<file path="config.mk">
export PLATFORM = asap7
export DESIGN_NAME = filt_sched
export DESIGN_NICKNAME = d
export VERILOG_FILES = /design/src/rtl/filt_sched.sv
export SDC_FILE = /design/constraint.sdc
export NUM_CORES = 1
export LEC_CHECK = 0
export BUFFER_PORTS_ARGS = -buffer_cell BUFx2_ASAP7_75t_R
export CORE_ASPECT_RATIO = 1.1
export CORE_MARGIN = 0.5
export CORE_UTILIZATION = 30
export CORNER = BC
export DETAILED_ROUTE_END_ITERATION = 8
export GPL_ROUTABILITY_DRIVEN = 0
export PLACE_DENSITY = 0.6
export SLEW_MARGIN = 0
export SYNTH_ARGS = -nofsm -noshare
export SYNTH_HDL_FRONTEND = slang
export SYNTH_SLANG_ARGS = --single-unit
</file>
<file path="constraint.sdc">
# times in ps, capacitances in fF
create_clock -name clk -period 404 [get_ports clk]
set_input_delay 80.8 -clock clk [delete_from_list [all_inputs] [get_ports clk]]
set_output_delay 80.8 -clock clk [all_outputs]
set_load 2 [all_outputs]
</file>
<file path="src/rtl/filt_sched.sv">
// filt_sched: time-shared 3-sample debounce filter over NCH channels.
// A single next-state engine visits one channel per enabled cycle and
// round-robins through all of them. Each channel's filtered level y[c]
// rises after three consecutive 1 samples and falls after three
// consecutive 0 samples.
// Optional level-change event path (pending/lvl, round-robin arbiter,
// valid/ready output register, sticky overflow) is compiled in only
// when FILT_SCHED_EVT_EN is defined. Otherwise the evt_* and ovf outputs
// are tied low.
module filt_sched #(
   parameter  int unsigned NCH = 4,
   localparam int unsigned CW  = $clog2(NCH)
) (
   input  logic           clk,
   input  logic           rst,
   input  logic           en,
   input  logic [NCH-1:0] i,
   output logic [NCH-1:0] y,
   output logic [CW-1:0]  slot,
   output logic           evt_valid,
   input  logic           evt_ready,
   output logic [CW-1:0]  evt_ch,
   output logic           evt_lvl,
   output logic           ovf,
   input  logic           ovf_clr
);

   // Per-channel filter state. The Z states count 1s while y is low.
   // The E states count 0s while y is high.
   typedef enum logic [2:0] {
      ST_Z0 = 3'd0,
      ST_Z1 = 3'd1,
      ST_Z2 = 3'd2,
      ST_E0 = 3'd3,
      ST_E1 = 3'd4,
      ST_E2 = 3'd5
   } state_t;

   state_t     st [NCH];
   state_t     cur_st;
   state_t     nxt_st;
   logic       smp;
   logic       y_cur;
   logic       y_new;

   // Shared filter next-state engine.
   function automatic state_t filt_next(input state_t cur, input logic s);
      state_t nxt;
      nxt = ST_Z0;
      case (cur)
         ST_Z0:   nxt = s ? ST_Z1 : ST_Z0;
         ST_Z1:   nxt = s ? ST_Z2 : ST_Z0;
         ST_Z2:   nxt = s ? ST_E0 : ST_Z0;
         ST_E0:   nxt = s ? ST_E0 : ST_E1;
         ST_E1:   nxt = s ? ST_E0 : ST_E2;
         ST_E2:   nxt = s ? ST_E0 : ST_Z0;
         default: nxt = ST_Z0;
      endcase
      return nxt;
   endfunction

   // Evaluate the channel under the slot pointer and derive its new level.
   always_comb begin
      cur_st = st[slot];
      smp    = i[slot];
      nxt_st = filt_next(cur_st, smp);
      y_cur  = y[slot];
      y_new  = y_cur;
      if (nxt_st == ST_E0) begin
         y_new = 1'b1;
      end else if (nxt_st == ST_Z0) begin
         y_new = 1'b0;
      end
   end

   // Channel state, filtered level and slot pointer; all hold while en is low.
   always_ff @(posedge clk) begin
      if (rst) begin
         for (int unsigned c = 0; c < NCH; c++) begin
            st[c] <= ST_Z0;
         end
         y    <= '0;
         slot <= '0;
      end else if (en) begin
         st[slot] <= nxt_st;
         y[slot]  <= y_new;
         slot     <= slot + CW'(1);
      end
   end

`ifdef FILT_SCHED_EVT_EN

   logic [NCH-1:0] pending;
   logic [NCH-1:0] lvl;
   logic [CW-1:0]  rr;
   logic [CW-1:0]  gnt;
   logic [CW-1:0]  idx;
   logic           gnt_ok;
   logic           ld;
   logic           y_chg;
   logic           ovf_set;

   // Round-robin search for a pending channel, starting just above the last grant.
   always_comb begin
      gnt    = '0;
      gnt_ok = 1'b0;
      idx    = '0;
      for (int unsigned k = 1; k <= NCH; k++) begin
         idx = rr + CW'(k);
         if (!gnt_ok && pending[idx]) begin
            gnt_ok = 1'b1;
            gnt    = idx;
         end
      end
   end

   // Load and overflow qualifiers. A change on the channel being loaded
   // on the same edge re-arms pending and does not count as an overflow.
   always_comb begin
      ld      = gnt_ok && (!evt_valid || evt_ready);
      y_chg   = en && (y_new != y_cur);
      ovf_set = y_chg && pending[slot] && !(ld && (gnt == slot));
   end

   // Pending/level capture, output register and sticky overflow.
   // A later pending set takes priority over a same-edge grant clear.
   always_ff @(posedge clk) begin
      if (rst) begin
         pending   <= '0;
         lvl       <= '0;
         rr        <= CW'(NCH - 1);
         evt_valid <= 1'b0;
         evt_ch    <= '0;
         evt_lvl   <= 1'b0;
         ovf       <= 1'b0;
      end else begin
         if (ld) begin
            evt_valid    <= 1'b1;
            evt_ch       <= gnt;
            evt_lvl      <= lvl[gnt];
            pending[gnt] <= 1'b0;
            rr           <= gnt;
         end else if (evt_valid && evt_ready) begin
            evt_valid <= 1'b0;
         end
         if (y_chg) begin
            pending[slot] <= 1'b1;
            lvl[slot]     <= y_new;
         end
         if (ovf_set) begin
            ovf <= 1'b1;
         end else if (ovf_clr) begin
            ovf <= 1'b0;
         end
      end
   end

`else

   logic unused_evt_inputs;

   // Event path absent: outputs tied low and handshake inputs ignored.
   assign evt_valid         = 1'b0;
   assign evt_ch            = '0;
   assign evt_lvl           = 1'b0;
   assign ovf               = 1'b0;
   assign unused_evt_inputs = ^{evt_ready, ovf_clr};

`endif

endmodule

</file>
==> flow_metrics.tcl, run 1 <==
set metrics [dict create \
    grt_setup_unrepaired "no" \
    drc 0 \
    reg2reg_slack_ps 182 \
    antenna_cells 0 \
    drt_wl_total_um 339 \
    maxCapViolations 0 \
    cp_max_fo 13 \
    leakagePower_uw 0.0118 \
    synth_ff_type "DFFHQNx1" \
    syn_inst 149 \
    viasPerCell 5.82 \
    hold_path_end "st[1][0]$_SDFFCE_PN0P_" \
    io_pins 20 \
    grtUsagem4 0.00896 \
    status "finished, final reports clean" \
    finalMaxSlewViolations 0 \
    synth_seq_cells 20 \
    yosysWarnings 1 \
    synth_top_cell_area_share 0.298 \
    timing.fmax_ghz 3.99 \
    cts_setup_buffers 0 \
    area_delta_synth_final_pct 9.91 \
    start_util 0.307 \
    reg2reg_depth 5 \
    grt-ovfl-total 0 \
    max_slew.worst_pin.slew_ps 78.9 \
    period_minus_slack_ps 251 \
    p_per_area_nw_per_um2 7580 \
    fin_ws_ps 153 \
    grt_max_degree 14 \
    nNetsFinal 168 \
    finalCritPeriodShare 0.621 \
    hold_viol 0 \
    ant_nets 0 \
    avgSynthCellArea_um2 0.131 \
    first_pass_iters 3 \
    synthesis.area_um2 19.6 \
    hold_start "st[1][0]$_SDFFCE_PN0P_" \
    drt_iter0_markers 34 \
    cts_tree "done" \
    clockBufferDepth 2 \
    worstPathArrival_ps 170 \
    critPathRequiredTime_ps 323 \
    use_m2 0.132 \
    first_global_vias 1217 \
    fillers 324 \
    crit_path_end_kind "output pin" \
    cts.sinks 20 \
    die_w_um 8.70 \
    die_area_um2 82.4 \
    vias 1275 \
    die_h_um 9.47 \
    cts_root_buf "BUFx2" \
    htreeDepth 1 \
    synthArstFlopShare 0 \
    postCtsHoldBufs 0 \
    rows 31 \
    hpwl_um 263 \
    r2r-end "st[1][0]$_SDFFCE_PN0P_" \
    avgRoutedWirePerCell_um 1.55 \
    grt_usage 0.0560 \
    grt-busiest-layer "M2" \
    yosysSeqAreaShare 0.298 \
    setup_viol 0 \
    grt_first_pass_wirelength_um 576 \
    r2r-start "slot[0]$_SDFFE_PP0P_" \
    drive_gt1_frac 0.363 \
    yosysTopAreaCell "DFFHQNx1" \
    max_slew_margin 0.753 \
    netlist_top_cells_area "DFFHQNx1 30%, AO211x2 12%, OA211x2 6.0%" \
    worstSetupPathType "reg2out" \
    clock_latency_ps 35 \
    cts_resized 0 \
    yosysMostFrequentCell "INVx1" \
    hold_class "reg2reg" \
    peakVddDrop_v 0.00128 \
    fin_tns_setup_ps 0 \
    worst_setup_path_start_kind "flip-flop" \
    m3_usage 0.108 \
    clock_skew_ps 3.94 \
    cp_slowest_cell "DFFHQNx1" \
    critPathMaxStageDelay_ps 73 \
    yosys-top-cells-count "22 x INVx1, 20 x DFFHQNx1, 13 x AND2x2" \
    pre_cts_ws_ps 181 \
    coreArea_um2 63.7 \
    synth_cell_types 30 \
    finalPower_uw 163 \
    numPortBuffers 12 \
    crit_chain "INVx1 > BUFx2" \
    cts_made_buffers 3 \
    worstHoldPathCells 1 \
    path_clk_slew_ps 27 \
    cp-startpoint "slot[0]$_SDFFE_PP0P_" \
]
[registers in the layout, summed over array words and instances (netlist names), named ones only]
name / cells
slot: 2
st: 12
y: 4
[through the flow]
step / utilization / instances / area (um2) / hold WS [ps]
after floorplan: - / 153 / 19.7 / 33.9
after global placement: 0.334 / 216 / 21.3 / 35.0
after detailed placement: 0.334 / 216 / 21.3 / 35.3
after CTS: 0.337 / 219 / 21.5 / 36.1
after global routing: 0.337 / 219 / 21.5 / 37.9
final: 0.337 / 219 / 21.5 / 35.7
[area by class of cell]
type	instances	area, um2	area share
timing repair buffer	12	0.875	0.0407
inverter	25	1.22	0.0569
tie	5	0.219	0.0102
multi-input combinational	92	11.3	0.527
sequential	20	5.83	0.271
tap	62	1.81	0.0841
clock buffer	3	0.219	0.0102
[report_power, final]
part / switching, uW / internal, uW / leakage (uW)
Sequential: 5.40 / 78.9 / 0.00328
Combinational: 25.5 / 19.5 / 0.00843
Clock: 23.5 / 10.2 / 0.000130
Total: 54.4 / 109 / 0.0118
[worst max-delay path, delay by kind of cell, from the launching register on]
family / cells / cell delay (ps)
buf+inv: 2 / 60
flops: 1 / 73
[cells in the final DEF, fill, tap and decap left out]
cell and count:
OA21x2 1, AO21x1 1, AOI21x1 2, TIELOx1 5, OAI22x1 3, OA211x2 10
AO221x1 2, AND4x1 3, DFFHQNx1 20, BUFx2 15, INVx4 3, AND2x2 13
INVx1 22, NOR2x1 6, AOI22x1 2, OR3x1 2, NAND2x1 6, AO22x1 5
AO211x2 10, AO32x1 4, OR2x2 4, OAI21x1 3, AND3x1 7, AOI211x1 6
AO32x2 1, OR4x1 1
[worst max-delay path by stage]
stage          cells after the start  slack (ps)                     end
3_5_place_dp                       6         181      st[3][0]$_DFFE_PP_
2_1_floorplan                      5         201       y[1]$_SDFFE_PP0P_
4_1_cts                            2         153                 slot[0]
6_report                           2         153                 slot[0]
5_1_grt                            2         147                 slot[0]
3_3_place_gp                       6         180  st[1][0]$_SDFFCE_PN0P_
[layer usage]
| metal | routed length, um | up-vias |
|---|---|---|
| M5 | 12 | 0 |
| M1 | - | 538 |
| M6 | 0 | 0 |
| M7 | 0 | - |
| M4 | 16 | 19 |
| M3 | 160 | 55 |
| M2 | 150 | 663 |
[cells by family after synthesis]
group | after synthesis | synth area share
buf+inv | 36 | 0.121
flops | 20 | 0.298
compound gates | 50 | 0.388
other cells | 1 | 0.00224
simple gates | 42 | 0.191
(Power assumes the default switching activity.)
==> run 2: changes to the inputs <==
- ABC_AREA: not set -> 1
- PLACE_DENSITY: 0.6 -> 0.62
- clock period: 404 -> 230 ps (I/O delays scaled with it)
==> run 2 against run 1 <==
Effect of this change: clock skew fell by 1.0 ps; largest power group unchanged; area after synthesis fell by 1.8%; clock power rose by 87%; critical endpoint is now y[2]$_SDFFE_PP0P_; non-clock buffer count rose by 5; design area rose by 1.4%; combinational power rose to 2.6 times the previous value; hold slack got worse by 9.2 ps; global-route usage fell by 0.95 points.
==> flow_metrics.tcl, run 2 <==
set metrics [dict create \
    final_cell_mix "20 x DFFHQNx1, 16 x NOR2x1, 16 x OAI22x1" \
    pwr-share-seq 0.447 \
    grt_usage 0.0466 \
    m3_length_um 141 \
    synthArstFlopShare 0 \
    finalMaxSlewViolations 0 \
    hpwl_um 246 \
    layout_commonest_cell "DFFHQNx1" \
    drive_gt1_frac 0.327 \
    antenna_cells 0 \
    cp_max_fo 7 \
    die_w_um 8.63 \
    status "finished, final reports clean" \
    yosys-top-cells-count "20 x DFFHQNx1, 16 x NOR2x1, 16 x OAI22x1" \
    io_pins 20 \
    critical_path.top_delay_family "simple AND/OR/NAND/NOR gates" \
    maxCapViolations 0 \
    p_per_area_nw_per_um2 15100 \
    peakVddDrop_v 0.00195 \
    worst_setup_path_start_kind "flip-flop" \
    numPortBuffers 12 \
    worstPathArrival_ps 234 \
    setup_viol 0 \
    cts_made_buffers 3 \
    rows 30 \
    dp.cells 218 \
    seqCellArea_um2 5.83 \
    cts_tree "done" \
    synthesis.area_um2 19.2 \
    finalPower_uw 329 \
    viasPerCell 5.20 \
    grt_max_degree 13 \
    worstSetupPathType "reg2reg" \
    first_pass_iters 2 \
    cts_resized 0 \
    cp_slowest_cell "DFFHQNx1" \
    avgRoutedWirePerCell_um 1.24 \
    synth_seq_cells 20 \
    die_area_um2 81.1 \
    synth_cell_types 23 \
    timing.fmax_ghz 4.83 \
    postCtsHoldBufs 0 \
    reg_top3 "st x12, y x4, slot x2" \
    path_buf_inv 2 \
    yosysSeqAreaShare 0.303 \
    wl_m2_um 116 \
    max_slew_margin 0.815 \
    clock_latency_ps 35 \
    path_clk_slew_ps 26 \
    regMostFlops "st" \
    drc 0 \
    drt_iter0_markers 29 \
    cts_root_buf "BUFx2" \
    die_h_um 9.39 \
    largest_reg_flops 12 \
    crit_path_end_kind "flip-flop" \
    htreeDepth 1 \
    critPathRequiredTime_ps 257 \
    netSwitchingFraction 0.392 \
    drt_wl_total_um 276 \
    fin_tns_setup_ps 0 \
    fillers 312 \
    post-route-util 0.356 \
    wl_m4_um 6 \
    cts_setup_buffers 0 \
    multiInputGateArea_um2 11.2 \
    power_frac_clock 0.191 \
    yosysTopAreaCell "DFFHQNx1" \
    nNetsFinal 172 \
    reg2reg_slack_ps 23 \
    finalCritPeriodShare 0.899 \
    leakagePower_uw 0.0128 \
    grt_first_pass_wirelength_um 488 \
    p_int_uw 200 \
    p_switching_uw 129 \
    finalNonFillerCells 222 \
    grt_setup_unrepaired "no" \
    cts.sinks 20 \
    synth_top_cell_area_share 0.303 \
    vias 1154 \
    grt-ovfl-total 0 \
    max_slew.worst_pin.slew_ps 59.3 \
    first_global_vias 1162 \
    crit_chain "BUFx6f > INVx11 > NOR2x2 > NOR2x1 > NOR2x1 > NOR2x2 > NAND2x2 > NAND2x2 > AOI21x1 > OAI21x1 > NAND2x1" \
    critPathMaxStageDelay_ps 42 \
    ant_nets 0 \
    combPwrFrac 0.362 \
    period_minus_slack_ps 207 \
    hold_class "in2reg" \
    area_delta_synth_final_pct 13.5 \
    yosysMostFrequentCell "DFFHQNx1" \
    syn_inst 146 \
    clockBufferDepth 2 \
    netlist_top_cells_area "DFFHQNx1 30%, OAI22x1 12%, NOR2x2 11%" \
    coreArea_um2 61.2 \
    yosysWarnings 1 \
    clock_skew_ps 2.90 \
    avgSynthCellArea_um2 0.132 \
    hold_viol 0 \
    synth_ff_type "DFFHQNx1" \
    start_util 0.314 \
]
## run 2: per-layer routing
metal  part of all wire  GRT usage
M6                    0          0
M7                    0          0
M4                0.022    0.00802
M3                 0.51     0.0952
M5                0.040     0.0186
M2                 0.42      0.103
## run 2: area by class of cell
cell class | instances | share of cell area
sequential | 20 | 0.267
multi-input combinational | 97 | 0.515
tap | 60 | 0.0802
clock buffer | 3 | 0.0100
clock inverter | 1 | 0.00334
tie | 5 | 0.0100
inverter | 19 | 0.0508
timing repair buffer | 17 | 0.0628
## run 2: cell families (layout without fill, tap and decap cells)
group                     Yosys count  count (layout)  synth area share
other                               1               5           0.00228
and+or+nand+nor                    60              60             0.331
DFF                                20              20             0.303
AOI/OAI and AO/OA                  36              36             0.246
xor gates and xnor gates            1               1           0.00835
buffers and inverters              28              40             0.109
## run 2: path summary, 6_finish.rpt
check	startpoint	to	cells after the start
hold reg to reg	st[3][1]$_DFFE_PP_	st[3][1]$_DFFE_PP_	1
setup / recovery	flip-flop	y[2]$_SDFFE_PP0P_	11
hold / removal	rst	flip-flop	2
setup reg to reg	flip-flop	y[2]$_SDFFE_PP0P_	11
## run 2: power by group through the flow
stage / registers, uW / logic (uW) / clock network, uW
3_5_place_dp: 153 / 120 / 0
5_1_grt: 148 / 124 / 68.0
6_report: 147 / 119 / 62.9
2_1_floorplan: 150 / 110 / 0
4_1_cts: 147 / 120 / 64.6
3_3_place_gp: 153 / 120 / 0
## run 2: stage by stage
stage / hold WS [ps] / setup slack [ps] / area, um2
after floorplan: 37.4 / 33.8 / 19.4
after global placement: 38.6 / 21.8 / 21.5
after detailed placement: 38.4 / 22.2 / 21.5
after CTS: 26.3 / 23.1 / 21.8
after global routing: 26.5 / 12.6 / 21.8
final: 26.5 / 23.1 / 21.8
==> run 3: changes to the inputs <==
- CORE_UTILIZATION: 30 -> 40
- PLACE_DENSITY: 0.62 -> 0.74
==> run 3 against run 2 <==
Effect of this change: maximum frequency decreased by 3.3%; cell count decreased by 4.1%; core utilization increased by 11 points; sequential power about the same; combinational power about the same.
==> flow_metrics.tcl, run 3 (synthesis results as in run 2) <==
set metrics [dict create \
    postCtsHoldBufs 0 \
    seqCellArea_um2 5.83 \
    cts_made_buffers 3 \
    drc 0 \
    worstPathArrival_ps 241 \
    pre_cts_ws_ps 16.4 \
    die_area_um2 62.9 \
    regMostFlops "st" \
    clockBufferDepth 2 \
    layout_commonest_cell "DFFHQNx1" \
    worst_setup_path_start_kind "flip-flop" \
    worstSetupPathType "reg2reg" \
    grt_max_degree 13 \
    first_pass_iters 2 \
    hold-worst-slack_ps 26.0 \
    max_slew.worst_pin.slew_ps 59.2 \
    path_clk_slew_ps 26 \
    area_delta_synth_final_pct 11.5 \
    critPathRequiredTime_ps 257 \
    drt_iter0_markers 13 \
    start_util 0.419 \
    status "finished, final reports clean" \
    fin_ws_ps 16.1 \
    clock_skew_ps 2.91 \
    nNetsFinal 171 \
    die_w_um 7.61 \
    cts_root_buf "BUFx2" \
    max_slew_margin 0.815 \
    grt_setup_unrepaired "no" \
    drt_wl_total_um 289 \
    cp_max_fo 7 \
    leakagePower_uw 0.0126 \
    cts.sinks 20 \
    setup_viol 0 \
    fillers 238 \
    multiInputGateArea_um2 11.2 \
    grt-ovfl-total 0 \
    numPortBuffers 12 \
    post-route-util 0.467 \
    timing.fmax_ghz 4.67 \
    peakVddDrop_v 0.00275 \
    cts_setup_buffers 0 \
    final_cell_mix "20 x DFFHQNx1, 16 x NOR2x1, 16 x OAI22x1" \
    finalCritPeriodShare 0.930 \
    cts_tree "done" \
    crit_path_end_kind "flip-flop" \
    antenna_cells 0 \
    cts_resized 0 \
    ant_nets 0 \
    viasPerCell 5.55 \
    period_minus_slack_ps 214 \
    drive_gt1_frac 0.323 \
    coreArea_um2 45.9 \
    maxCapViolations 0 \
    finalMaxSlewViolations 0 \
    die_h_um 8.27 \
    finalPower_uw 328 \
    avgRoutedWirePerCell_um 1.36 \
    p_per_area_nw_per_um2 15300 \
    io_pins 20 \
    grt_usage 0.0625 \
    reg_top3 "st x12, y x4, slot x2" \
    vias 1182 \
    htreeDepth 1 \
    hold_viol 0 \
    hold_class "in2reg" \
    largest_reg_flops 12 \
    first_global_vias 1189 \
    rows 26 \
    clock_latency_ps 34 \
    grt_first_pass_wirelength_um 492 \
    hpwl_um 254 \
    fin_tns_setup_ps 0 \
]
-- run 3: cell count changes in the layout (fill, tap and decap cells not counted), sizes merged --
cell and change:
BUF -1
-- run 3: cell type report --
cell class                      count  area share
Clock buffer                        3      0.0102
Clock inverter                      1     0.00340
Inverter                           19      0.0517
Multi-Input combinational cell     97       0.524
Sequential cell                    20       0.272
Tap cell                           52      0.0707
Tie cell                            5      0.0102
Timing Repair Buffer               16      0.0571
-- run 3: worst max-delay path, stage by stage (launching register included) --
cell and delay (ps):
DFFHQNx1 40, BUFx3 24, INVx11 12, NOR2x2 12, NOR2x2 11, NOR2x2 17
NOR2x2 12, NAND2x2 12, NAND2x2 15, AOI21x1 21, OAI21x1 11, NAND2x1 9
-- run 3: layer usage --
metal,vias up,track usage,wire length (um)
M1,491,-,-
M2,645,0.131,109
M3,32,0.135,157
M4,14,0.0127,9
M5,0,0.0223,13
M6,0,0,0
M7,-,0,0
-- run 3: power breakdown --
group / total [uW] / switching [uW] / internal (uW)
Clock: 62.1 / 41.9 / 20.3
Sequential: 147 / 7.62 / 139
Combinational: 118 / 79.4 / 39.0
Total: 328 / 129 / 199
-- run 3: per-stage QoR --
stage          instances  area, um2
3_5_place_dp         209       21.1
6_report             213       21.4
4_1_cts              213       21.4
2_1_floorplan        150       19.4
3_3_place_gp         209       21.1
5_1_grt              213       21.4
-- run 3: final timing paths --
check / slack [ps] / depth (start not counted) / start / to
worst max register to register: 16 / 11 / flip-flop / y[0]$_SDFFE_PP0P_
worst max-delay path: 16 / 11 / flip-flop / y[0]$_SDFFE_PP0P_
worst min-delay path: 26 / 2 / rst / slot[0]$_SDFFE_PP0P_
worst min register to register: 39 / 1 / st[1][1]$_SDFFCE_PN0P_ / st[1][1]$_SDFFCE_PN0P_
